--- src/rtl/instr_mem_loader.sv ---
// instr_mem_loader: packs a byte stream into big-endian words, writes them to instruction memory
// and holds the fetch stage in reset until the requested word count is stored.
module instr_mem_loader #(
    parameter int          DEPTH     = 6,
    parameter logic [31:0] BASE_ADDR = 32'h0040_0000,
    parameter int          IDX_W     = $clog2(DEPTH)
) (
    input  logic             clk_i,
    input  logic             rst_ni,
    input  logic             start_i,
    input  logic [IDX_W:0]   num_words_i,
    input  logic             in_valid_i,
    input  logic [7:0]       in_data_i,
    output logic             in_ready_o,
    output logic             mem_we_o,
    output logic [IDX_W-1:0] mem_idx_o,
    output logic [31:0]      mem_wdata_o,
    output logic             busy_o,
    output logic             done_o,
    output logic             fetch_hold_o,
    output logic [31:0]      load_base_addr_o
);
    typedef enum logic [1:0] {IDLE, COLLECT, WRITE, FINISH} state_e;
    localparam logic [IDX_W:0] DEPTH_W = (IDX_W+1)'(DEPTH);
    state_e         state_q, state_d;
    logic [IDX_W:0] target_q, target_d, word_cnt_q, word_cnt_d, clamp;
    logic [1:0]     byte_cnt_q, byte_cnt_d;
    logic [31:0]    word_q, word_d;
    logic           hold_q, hold_d;
    assign clamp = (num_words_i > DEPTH_W) ? DEPTH_W : num_words_i;
    always_ff @(posedge clk_i or negedge rst_ni) begin
        if (!rst_ni) begin
            state_q    <= IDLE;
            target_q   <= '0;
            word_cnt_q <= '0;
            byte_cnt_q <= '0;
            word_q     <= '0;
            hold_q     <= 1'b1;
        end else begin
            state_q    <= state_d;
            target_q   <= target_d;
            word_cnt_q <= word_cnt_d;
            byte_cnt_q <= byte_cnt_d;
            word_q     <= word_d;
            hold_q     <= hold_d;
        end
    end
    always_comb begin
        state_d    = state_q;
        target_d   = target_q;
        word_cnt_d = word_cnt_q;
        byte_cnt_d = byte_cnt_q;
        word_d     = word_q;
        hold_d     = hold_q;
        case (state_q)
            IDLE: if (start_i) begin
                target_d   = clamp;
                word_cnt_d = '0;
                byte_cnt_d = '0;
                hold_d     = 1'b1;
                state_d    = (clamp == '0) ? FINISH : COLLECT;
            end
            COLLECT: if (in_valid_i) begin
                // shift left so the first byte of the group lands in [31:24]
                word_d     = {word_q[23:0], in_data_i};
                byte_cnt_d = byte_cnt_q + 2'd1;
                state_d    = (byte_cnt_q == 2'd3) ? WRITE : COLLECT;
            end
            WRITE: begin
                word_cnt_d = word_cnt_q + 1'b1;
                byte_cnt_d = '0;
                state_d    = (word_cnt_q + 1'b1 == target_q) ? FINISH : COLLECT;
            end
            FINISH: begin
                hold_d  = 1'b0;
                state_d = IDLE;
            end
        endcase
    end
    assign in_ready_o       = state_q == COLLECT;
    assign mem_we_o         = state_q == WRITE;
    assign mem_idx_o        = word_cnt_q[IDX_W-1:0];
    assign mem_wdata_o      = word_q;
    assign busy_o           = state_q != IDLE;
    assign done_o           = state_q == FINISH;
    assign fetch_hold_o     = hold_q;
    assign load_base_addr_o = BASE_ADDR;
endmodule

--- config.mk ---
export PLATFORM = ihp-sg13g2
export DESIGN_NAME = instr_mem_loader
export DESIGN_NICKNAME = d
export VERILOG_FILES = /design/src/rtl/instr_mem_loader.sv
export SDC_FILE = /design/constraint.sdc
export NUM_CORES = 1
export LEC_CHECK = 0
export BUFFER_PORTS_ARGS = -buffer_cell sg13g2_buf_2
export CORE_UTILIZATION = 35
export CTS_CLUSTER_DIAMETER = 150
export DETAILED_ROUTE_END_ITERATION = 10
export PLACE_DENSITY_LB_ADDON = 0.12
export SYNTH_ARGS = -nofsm -noshare
export SYNTH_HDL_FRONTEND = slang
export SYNTH_SLANG_ARGS = --single-unit
--- constraint.sdc ---
create_clock -name clk_i -period 1 [get_ports clk_i]
set_input_delay 0.1 -clock clk_i [delete_from_list [all_inputs] [get_ports clk_i]]
set_output_delay 0.1 -clock clk_i [all_outputs]
set_load 0.05 [all_outputs]
==> results of run 1 <==
## stage by stage
stage | util (%) | total power [mW] | cells | hold slack [ps] | setup slack, ps
after detailed placement | 42.0 | 6.95 | 242 | 291 | 58.1
after CTS | 43.9 | 7.76 | 258 | 46.4 | -7.49
after global routing | 44.3 | 8.08 | 262 | 39.2 | 12.7
after global placement | 42.0 | 6.94 | 242 | 290 | 81.0
after floorplan | - | 6.14 | 211 | 197 | -79.6
final | 44.3 | 7.71 | 262 | 63.0 | 83.5
## path summary, 6_finish.rpt
| check | endpoint | depth (start not counted) |
|---|---|---|
| setup / recovery | in_ready_o | 3 |
| hold / removal | mem_wdata_o[4] | 2 |
| setup reg to reg | mem_wdata_o[15] | 4 |
| hold reg to reg | target_q[1] | 2 |
| max in group asynchronous | word_cnt_q[3] | 2 |
| min in group asynchronous | mem_wdata_o[20] | 1 |
## routing by layer
layer	up-vias	GRT usage, %
Metal5	-	0
Metal4	0	0
Metal3	4	9.05
Metal2	592	11.3
Metal1	737	-
## logic make-up after synthesis
kind of cell | after synthesis | share of synthesized area (%)
AO/OA/AOI/OAI | 18 | 4.88
XOR/XNOR | 2 | 0.782
buffers and inverters | 48 | 10.2
flip-flops | 44 | 58.1
multiplexers | 38 | 18.8
other | 2 | 0.391
AND/OR/NAND/NOR | 29 | 6.89
## registers in the layout, indices dropped and copies added, names as in the netlist
signal and flops:
state_q 2, fetch_hold_o 1, target_q 3, mem_wdata_o 32, byte_cnt_q 2, word_cnt_q 4
## area by class of cell
cell class / instances / share of cell area (%)
Timing Repair Buffer: 73 / 15.3
Multi-Input combinational cell: 87 / 26.2
Inverter: 10 / 1.26
Sequential cell: 44 / 48.2
Tie cell: 32 / 5.19
Clock inverter: 4 / 0.487
Clock buffer: 12 / 3.41
## worst max-delay path: stages (launching register included)
cell	delay, ps
dfrbpq_2	220
nor2b_2	130
buf_2	110
buf_4	130
## repair_timing
item	CTS	global route
setup buffers	0	4
hold buffers	0	0
gates resized for setup	2	5
endpoints found under the setup margin	2	11
pin swaps	0	1
## placed cells by master, fill, tap and decap left out, types with 2 or more instances in the layout
cell      count
a21o_1        3
nor2_1        4
o21ai_1       6
dfrbpq_1     43
inv_1        13
and2_1        2
buf_1        14
nor2b_1       2
buf_2        56
nor3_1        3
tielo        31
a21oi_1       5
mux2_1       34
nand2b_1      4
nand2_1       5
a22oi_1       4
mux2_2        4
nor2_2        2
buf_4        14
## report_power, final
part / internal [mW] / total, mW / switching (mW)
registers: 3.47 / 3.86 / 0.381
clock network: 0.377 / 0.790 / 0.413
logic: 1.16 / 3.06 / 1.90
total: 5.01 / 7.71 / 2.69
==> flow_metrics.py, run 1 <==
metrics = {
    "timing": {
        "post-route-period-util_pct": 91.6,
        "fin_crit_ps": 916,
        "fin_setup_tns_ps": 0,
        "max_freq_ghz": 1.09,
        "report.final.setup_viol": 0,
        "drv_fanout": 0,
        "relSlewSlack_pct": 89.4,
        "clock_skew_ps": 4.37,
        "hold_viol_final": 0,
        "maxSlewViolCount": 0,
        "tightest_slew_ps": 266,
        "rsz0062_at_grt": "false",
    },
    "logic_synthesis": {
        "seq_area_frac_synth_pct": 58.1,
        "synth.area.top_cells": "dfrbpq_1 (58%), mux2_1 (17%), buf_1 (6.8%)",
        "yosysTopAreaCellShare_pct": 58.1,
        "synth_common_cells": "dfrbpq_1 (44), buf_1 (35), mux2_1 (34)",
        "synthFlopType": "dfrbpq_1",
        "synth_area_leader_cell": "dfrbpq_1",
        "synth_most_common_cell": "dfrbpq_1",
        "syn_area_per_cell_um2": 20.5,
        "netlist_instances": 181,
        "synth.distinct_cells": 27,
        "synth-seq-cells": 44,
        "synthesis.area_um2": 3710,
        "yosys_warnings": 1,
    },
    "power": {
        "power.density_nw_per_um2": 1720,
        "ir_drop_mv": 12.7,
        "p_leak_nw": 374,
    },
    "layout": {
        "fin_nets": 273,
        "drive_above_1_share_pct": 30.9,
        "num_antenna_cells": 0,
        "multi_input_area_um2": 1170,
        "seqCellArea_um2": 2160,
        "syn_to_final_growth_pct": 20.5,
        "fill_cells": 619,
        "design_area_um2": 4470,
    },
    "route": {
        "wl_metal2_um": 3290,
        "drc": 0,
        "top_layer": "Metal4",
        "route.antenna.remaining_nets": 0,
        "vias": 1333,
        "wl_per_cell_um": 26.2,
        "avgViaCountPerCell": 5.09,
        "drt_wl_total_um": 6870,
        "drt-initial-drc-count": 64,
        "metal3_length_um": 3540,
        "wl_metal4_um": 35,
        "drtPass1Iterations": 4,
    },
    "clock_network": {
        "cts_tree": "done",
        "clk_pin_slew_ps": 50,
        "cts-root-buf": "buf_4",
        "cts.sinks": 44,
        "numCtsBuffers": 9,
        "htreeDepth": 3,
        "cts_buffer_depth": 2,
        "clk_latency_ps": 230,
    },
    "floorplan": {
        "start_util_pct": 36.8,
        "fp.dieH_um": 138,
        "core_um2": 10100,
        "rows": 26,
        "io_pins": 88,
        "die-width_um": 138,
        "die_area_um2": 19000,
        "taps": 0,
    },
    "hold_path": {
        "hp-start": "in_data_i[4]",
        "hold_path.class": "input port to flip-flop",
    },
    "worst_setup_path": {
        "critPathCaptureType": "primary output",
        "cp.required_ps": 900,
        "cp_max_fo": 7,
        "worstPathArrival_ps": 820,
        "timing.rr.start": "state_q[0]",
        "startpoint_type": "flip-flop",
        "crit_type": "flip-flop to primary output",
        "rrSetupSlack_ps": 110,
        "critical_path.startpoint": "state_q[0]",
    },
    "placed_design": {
        "hpwlAfterDp_um": 5340,
        "place_area_um2": 4240,
        "io_buffer_count": 55,
        "routabilityCongestion": 0.577,
    },
    "global_route": {
        "antenna_found_initial": 0,
        "grt_overflow_total": 0,
        "grt_first_pass_wirelength_um": 10500,
        "grt_pass1_vias": 1513,
        "grt_max_degree": 9,
        "grtUsageTotal_pct": 5.03,
    },
    "outcome": {
        "status": "complete, no violations",
    },
    "job": {
        "maxCapViolations": 0,
    },
}
Note: power is estimated with default switching activity, not from simulation.
==> run 2, diff against run 1 <==
--- a/config.mk
+++ b/config.mk
@@ -5,6 +5,7 @@
 export SDC_FILE = /design/constraint.sdc
 export NUM_CORES = 1
 export LEC_CHECK = 0
+export ABC_AREA = 1
 export BUFFER_PORTS_ARGS = -buffer_cell sg13g2_buf_2
 export CORE_UTILIZATION = 35
 export CTS_CLUSTER_DIAMETER = 150
==> run 2 against run 1 <==
  * Setup slack got worse by 19 ps
  * Register-to-register slack worse by 50 ps
  * First-iteration DRC count is 9.4% higher
  * Wire length fell by 1.6%
==> flow_metrics.py, run 2 <==
metrics = {
    "floorplan": {
        "start_util_pct": 37.0,
        "io_pins": 88,
        "taps": 0,
        "rows": 26,
        "fp.dieH_um": 138,
        "core_um2": 10100,
        "die-width_um": 138,
        "die_area_um2": 19100,
    },
    "clock_network": {
        "cts-root-buf": "buf_4",
        "cts_tree": "done",
        "cts_buffer_depth": 2,
        "clk_latency_ps": 230,
        "cts.sinks": 44,
        "cts_hold_buf": 0,
        "numCtsBuffers": 9,
        "htreeDepth": 3,
        "clk_pin_slew_ps": 40,
    },
    "worst_setup_path": {
        "cp-endpoint": "mem_wdata_o[15]",
        "r2r_end": "mem_wdata_o[15]",
        "worstPathArrival_ps": 1050,
        "startpoint_type": "flip-flop",
        "critPathCaptureType": "flip-flop",
        "cp.required_ps": 1110,
        "cp_max_fo": 8,
        "rrSetupSlack_ps": 60,
        "timing.rr.start": "state_q[0]",
        "crit_type": "flip-flop to flip-flop",
        "reg2reg_depth": 6,
        "critical_path.startpoint": "state_q[0]",
    },
    "global_route": {
        "grtUsageTotal_pct": 5.05,
        "antenna_found_initial": 0,
        "grt_pass1_vias": 1558,
        "grt_overflow_total": 0,
        "grt_first_pass_wirelength_um": 10400,
        "grt_max_degree": 9,
    },
    "logic_synthesis": {
        "synthesis.area_um2": 3730,
        "synth_most_common_cell": "dfrbpq_1",
        "synth-seq-cells": 44,
        "synth_area_leader_cell": "dfrbpq_1",
        "seq_area_frac_synth_pct": 57.7,
        "netlist_instances": 205,
        "yosys_warnings": 1,
        "synth_common_cells": "dfrbpq_1 (44), buf_1 (35), nand2_1 (22)",
        "synth.area.top_cells": "dfrbpq_1 (58%), mux2_1 (9.7%), buf_1 (6.8%)",
        "synthFlopType": "dfrbpq_1",
        "syn_area_per_cell_um2": 18.2,
        "yosysTopAreaCellShare_pct": 57.7,
        "synth.distinct_cells": 26,
    },
    "timing": {
        "relSlewSlack_pct": 91.1,
        "rsz0062_at_grt": "false",
        "hold_viol_final": 0,
        "maxSlewViolCount": 0,
        "report.final.setup_viol": 0,
        "layout_setup_ws_ps": 64.3,
        "fin_setup_tns_ps": 0,
        "clock_skew_ps": 1.86,
        "post-route-period-util_pct": 93.6,
        "max_freq_ghz": 1.07,
        "drv_fanout": 0,
        "fin_crit_ps": 936,
        "tightest_slew_ps": 224,
    },
    "layout": {
        "final_common_cell": "buf_2",
        "final_cell_mix": "buf_2 (61), dfrbpq_1 (41), tielo (31), nand2_1 (22), mux2_1 (20)",
        "fill_cells": 646,
        "drive_above_1_share_pct": 28.7,
        "num_antenna_cells": 0,
        "syn_to_final_growth_pct": 16.9,
        "fin_nets": 296,
        "largest_reg_flops": 32,
    },
    "hold_path": {
        "hold_path.class": "input port to flip-flop",
        "hp-start": "in_data_i[6]",
    },
    "power": {
        "p_leak_nw": 374,
        "ir_drop_mv": 9.62,
        "power.density_nw_per_um2": 1730,
        "total_power_mw": 7.56,
    },
    "route": {
        "avgViaCountPerCell": 4.82,
        "drc": 0,
        "drtPass1Iterations": 3,
        "vias": 1360,
        "drt_wl_total_um": 6750,
        "wl_per_cell_um": 23.9,
        "route.antenna.remaining_nets": 0,
        "drt-initial-drc-count": 70,
    },
    "placed_design": {
        "dp_slack_ps": 27.8,
        "io_buffer_count": 55,
        "hpwlAfterDp_um": 5520,
        "routabilityCongestion": 0.528,
    },
    "outcome": {
        "status": "complete, no violations",
    },
    "job": {
        "maxCapViolations": 0,
    },
}
-- run 2: area by class of cell --
cell class / count / area [um2] / share of cell area [%]
Sequential cell: 44 / 2160 / 49.5
Multi-Input combinational cell: 103 / 1080 / 24.7
Timing Repair Buffer: 74 / 648 / 14.8
Tie cell: 32 / 232 / 5.32
Clock buffer: 9 / 131 / 2.99
Inverter: 16 / 94.3 / 2.16
Clock inverter: 4 / 21.8 / 0.499
-- run 2: worst max-delay path: stages (launching register included) --
cell      delay [ps]
dfrbpq_2         220
inv_4             40
nor2_2           100
nand2_2           70
buf_2            110
buf_2            140
mux2_1           150
-- run 2: cell families (layout without fill, tap and decap cells) --
kind of cell | after synthesis | count (layout) | share of synthesized area (%)
buffers and inverters | 56 | 103 | 13.2
and+or+nand+nor | 53 | 53 | 11.4
DFF | 44 | 44 | 57.7
AOI/OAI and AO/OA | 28 | 28 | 6.85
muxes | 20 | 20 | 9.72
other | 2 | 32 | 0.389
xor gates and xnor gates | 2 | 2 | 0.777
-- run 2: stage by stage --
stage	util, %	instances	hold slack, ps	cell area, um2
floorplan	-	235	197	3960
global placement	41.5	267	277	4190
detailed placement	41.5	267	283	4190
CTS	43.0	280	44.9	4340
global route	43.2	282	23.8	4360
finish	43.2	282	57.6	4360
-- run 2: power breakdown --
part	switching [mW]	internal, mW
clock	0.378	0.342
sequential	0.328	3.50
combinational	2.04	0.969
-- run 2: metal layers --
metal / wire [um] / GRT usage [%] / vias to the layer above
Metal3: 3270 / 8.63 / 2
Metal1: - / - / 777
Metal5: 0 / 0 / -
Metal2: 3480 / 11.9 / 581
Metal4: 5 / 0 / 0
-- run 2: worst min path at each step --
stage                     slack, ps  cells after the start              end
final                            60                      2   mem_wdata_o[6]
after global routing             20                      2   mem_wdata_o[6]
after global placement          280                      2  mem_wdata_o[29]
after CTS                        40                      2   mem_wdata_o[3]
after floorplan                 200                      0    byte_cnt_q[0]
after detailed placement        280                      2  mem_wdata_o[26]
-- run 2: what timing repair did --
item / 4_1_cts / 5_1_grt
setup buffers: 0 / 2
resized for setup: 0 / 3
setup endpoints to repair: 0 / 25
==> run 3, diff against run 2 <==
--- a/config.mk
+++ b/config.mk
@@ -7,10 +7,13 @@
 export LEC_CHECK = 0
 export ABC_AREA = 1
 export BUFFER_PORTS_ARGS = -buffer_cell sg13g2_buf_2
+export CORE_ASPECT_RATIO = 0.8
 export CORE_UTILIZATION = 35
 export CTS_CLUSTER_DIAMETER = 150
 export DETAILED_ROUTE_END_ITERATION = 10
+export HOLD_SLACK_MARGIN = 0.1
 export PLACE_DENSITY_LB_ADDON = 0.12
+export SLEW_MARGIN = 20
 export SYNTH_ARGS = -nofsm -noshare
 export SYNTH_HDL_FRONTEND = slang
 export SYNTH_SLANG_ARGS = --single-unit
==> run 3 against run 2 <==
  * Register-to-register slack better by 30 ps
  * Combinational power up 2%
  * First-iteration DRC count grew 7.1%
==> flow_metrics.py, run 3 (synthesized netlist as in run 2, its figures left out) <==
metrics = {
    "layout": {
        "final_cell_mix": "buf_2 (61), dfrbpq_1 (43), tielo (31), nand2_1 (22), mux2_1 (20)",
        "syn_to_final_growth_pct": 23.6,
        "drive_above_1_share_pct": 28.0,
        "final_common_cell": "buf_2",
        "finish.utilization_pct": 44.2,
        "largest_reg_flops": 32,
        "fin_nets": 307,
        "num_antenna_cells": 0,
    },
    "clock_network": {
        "clk_pin_slew_ps": 50,
        "htreeDepth": 3,
        "cts_buffer_depth": 2,
        "cts-root-buf": "buf_4",
        "clk_latency_ps": 230,
        "cts.sinks": 44,
        "cts_tree": "done",
        "numCtsBuffers": 9,
        "cts_setup_buffers": 0,
    },
    "power": {
        "total_power_mw": 7.68,
        "power.density_nw_per_um2": 1660,
        "p_clk_share_pct": 10.1,
        "intPower_mw": 4.90,
        "p_leak_nw": 388,
        "ir_drop_mv": 11.0,
        "combPwrFrac_pct": 40.0,
        "seqPwrFrac_pct": 49.9,
        "p_sw_mw": 2.78,
        "swShare_pct": 36.2,
    },
    "placed_design": {
        "hpwlAfterDp_um": 5270,
        "io_buffer_count": 55,
        "dp_slack_ps": 61.2,
        "routabilityCongestion": 0.506,
    },
    "route": {
        "wl_per_cell_um": 22.6,
        "drt_wl_total_um": 6690,
        "drt-initial-drc-count": 75,
        "avgViaCountPerCell": 4.72,
        "drtPass1Iterations": 4,
        "drc": 0,
        "vias": 1398,
        "route.antenna.remaining_nets": 0,
    },
    "global_route": {
        "antenna_found_initial": 0,
        "grt_pass1_vias": 1554,
        "grtUsageTotal_pct": 4.79,
        "grt_max_degree": 9,
        "grt_overflow_total": 0,
        "grt_first_pass_wirelength_um": 9980,
    },
    "floorplan": {
        "core_um2": 10500,
        "die-width_um": 150,
        "start_util_pct": 35.7,
        "fp.dieH_um": 127,
        "die_area_um2": 19200,
        "taps": 0,
        "rows": 24,
        "io_pins": 88,
    },
    "timing": {
        "post-route-period-util_pct": 96.6,
        "max_freq_ghz": 1.04,
        "rsz0062_at_grt": "false",
        "clock_skew_ps": 7.57,
        "tightest_slew_ps": 223,
        "relSlewSlack_pct": 91.1,
        "maxSlewViolCount": 0,
        "layout_setup_ws_ps": 34.4,
        "drv_fanout": 0,
        "report.final.setup_viol": 0,
        "fin_crit_ps": 966,
        "hold_viol_final": 0,
        "fin_setup_tns_ps": 0,
    },
    "worst_setup_path": {
        "r2r_end": "byte_cnt_q[1]",
        "worstPathArrival_ps": 1070,
        "crit_slowest_cell": "dlygate4sd3_1",
        "reg2reg_depth": 9,
        "timing.rr.start": "state_q[0]",
        "cp_max_fo": 3,
        "cp_common_cell": "dlygate4sd3_1",
        "rrSetupSlack_ps": 90,
        "cp.required_ps": 1110,
        "startpoint_type": "input port",
        "path_buf_inv": 3,
        "crit_type": "input port to flip-flop",
        "cpPeakStageDelay_ps": 380,
        "crit_family": "buffers and inverters",
        "critPathCaptureType": "flip-flop",
        "cp_cell_sequence": "dlygate4sd3_1, buf_2, nor2_1, dlygate4sd3_1, a21oi_1",
    },
    "job": {
        "maxCapViolations": 0,
    },
    "hold_path": {
        "whs_path_depth": 4,
        "hold_path.class": "input port to flip-flop",
        "whs_endpoint": "target_q[0]",
        "hp-start": "num_words_i[2]",
    },
    "outcome": {
        "status": "complete, no violations",
    },
}
run 3: stage by stage:
step	instance area, um2	hold WS [ps]	cells
4_1_cts	4620	102	297
2_1_floorplan	3960	197	235
3_3_place_gp	4220	285	267
5_1_grt	4620	103	296
3_5_place_dp	4220	282	267
6_report	4620	113	296
run 3: worst max-delay path by stage:
stage / startpoint / end / slack [ps] / cells past startpoint
after floorplan: state_q[0] / mem_wdata_o[10] / 4 / 6
after global placement: state_q[0] / byte_cnt_q[1] / 100 / 9
after detailed placement: state_q[0] / byte_cnt_q[1] / 60 / 9
after CTS: num_words_i[1] / target_q[0] / 20 / 6
after global routing: num_words_i[3] / target_q[1] / 5 / 5
final: num_words_i[3] / target_q[1] / 30 / 5
run 3: per-layer routing:
| metal | routed length, um | vias up | GRT usage [%] |
|---|---|---|---|
| Metal1 | - | 803 | - |
| Metal2 | 3560 | 591 | 11.2 |
| Metal3 | 3110 | 4 | 8.28 |
| Metal4 | 24 | 0 | 0 |
| Metal5 | 0 | - | 0 |
run 3: worst min-delay path, delay by kind of cell:
family | cells | cell delay [ps]
and+or+nand+nor | 2 | 100
AOI/OAI and AO/OA | 1 | 50
buffers and inverters | 1 | 60
run 3: final cells by class:
type / count / area (um2)
clock buffer: 12 / 152
clock inverter: 4 / 21.8
fill: 642 / 5840
inverter: 16 / 94.3
multi-input combinational: 103 / 1080
sequential: 44 / 2160
tie: 32 / 232
timing repair buffer: 85 / 876
run 3: power by group through the flow:
stage / clock, mW / combinational (mW) / sequential, mW
2_1_floorplan: 0 / 1.36 / 4.83
3_3_place_gp: 0 / 3.06 / 3.87
3_5_place_dp: 0 / 3.06 / 3.88
4_1_cts: 0.806 / 3.10 / 3.85
5_1_grt: 0.868 / 3.29 / 3.92
6_report: 0.779 / 3.07 / 3.83
run 3: what timing repair did:
| item | 4_1_cts | 5_1_grt |
|---|---|---|
| setup endpoints to repair | 0 | 5 |
| resized for setup | 0 | 3 |
| hold buffers | 14 | 0 |
| hold endpoints to repair | 12 | 0 |
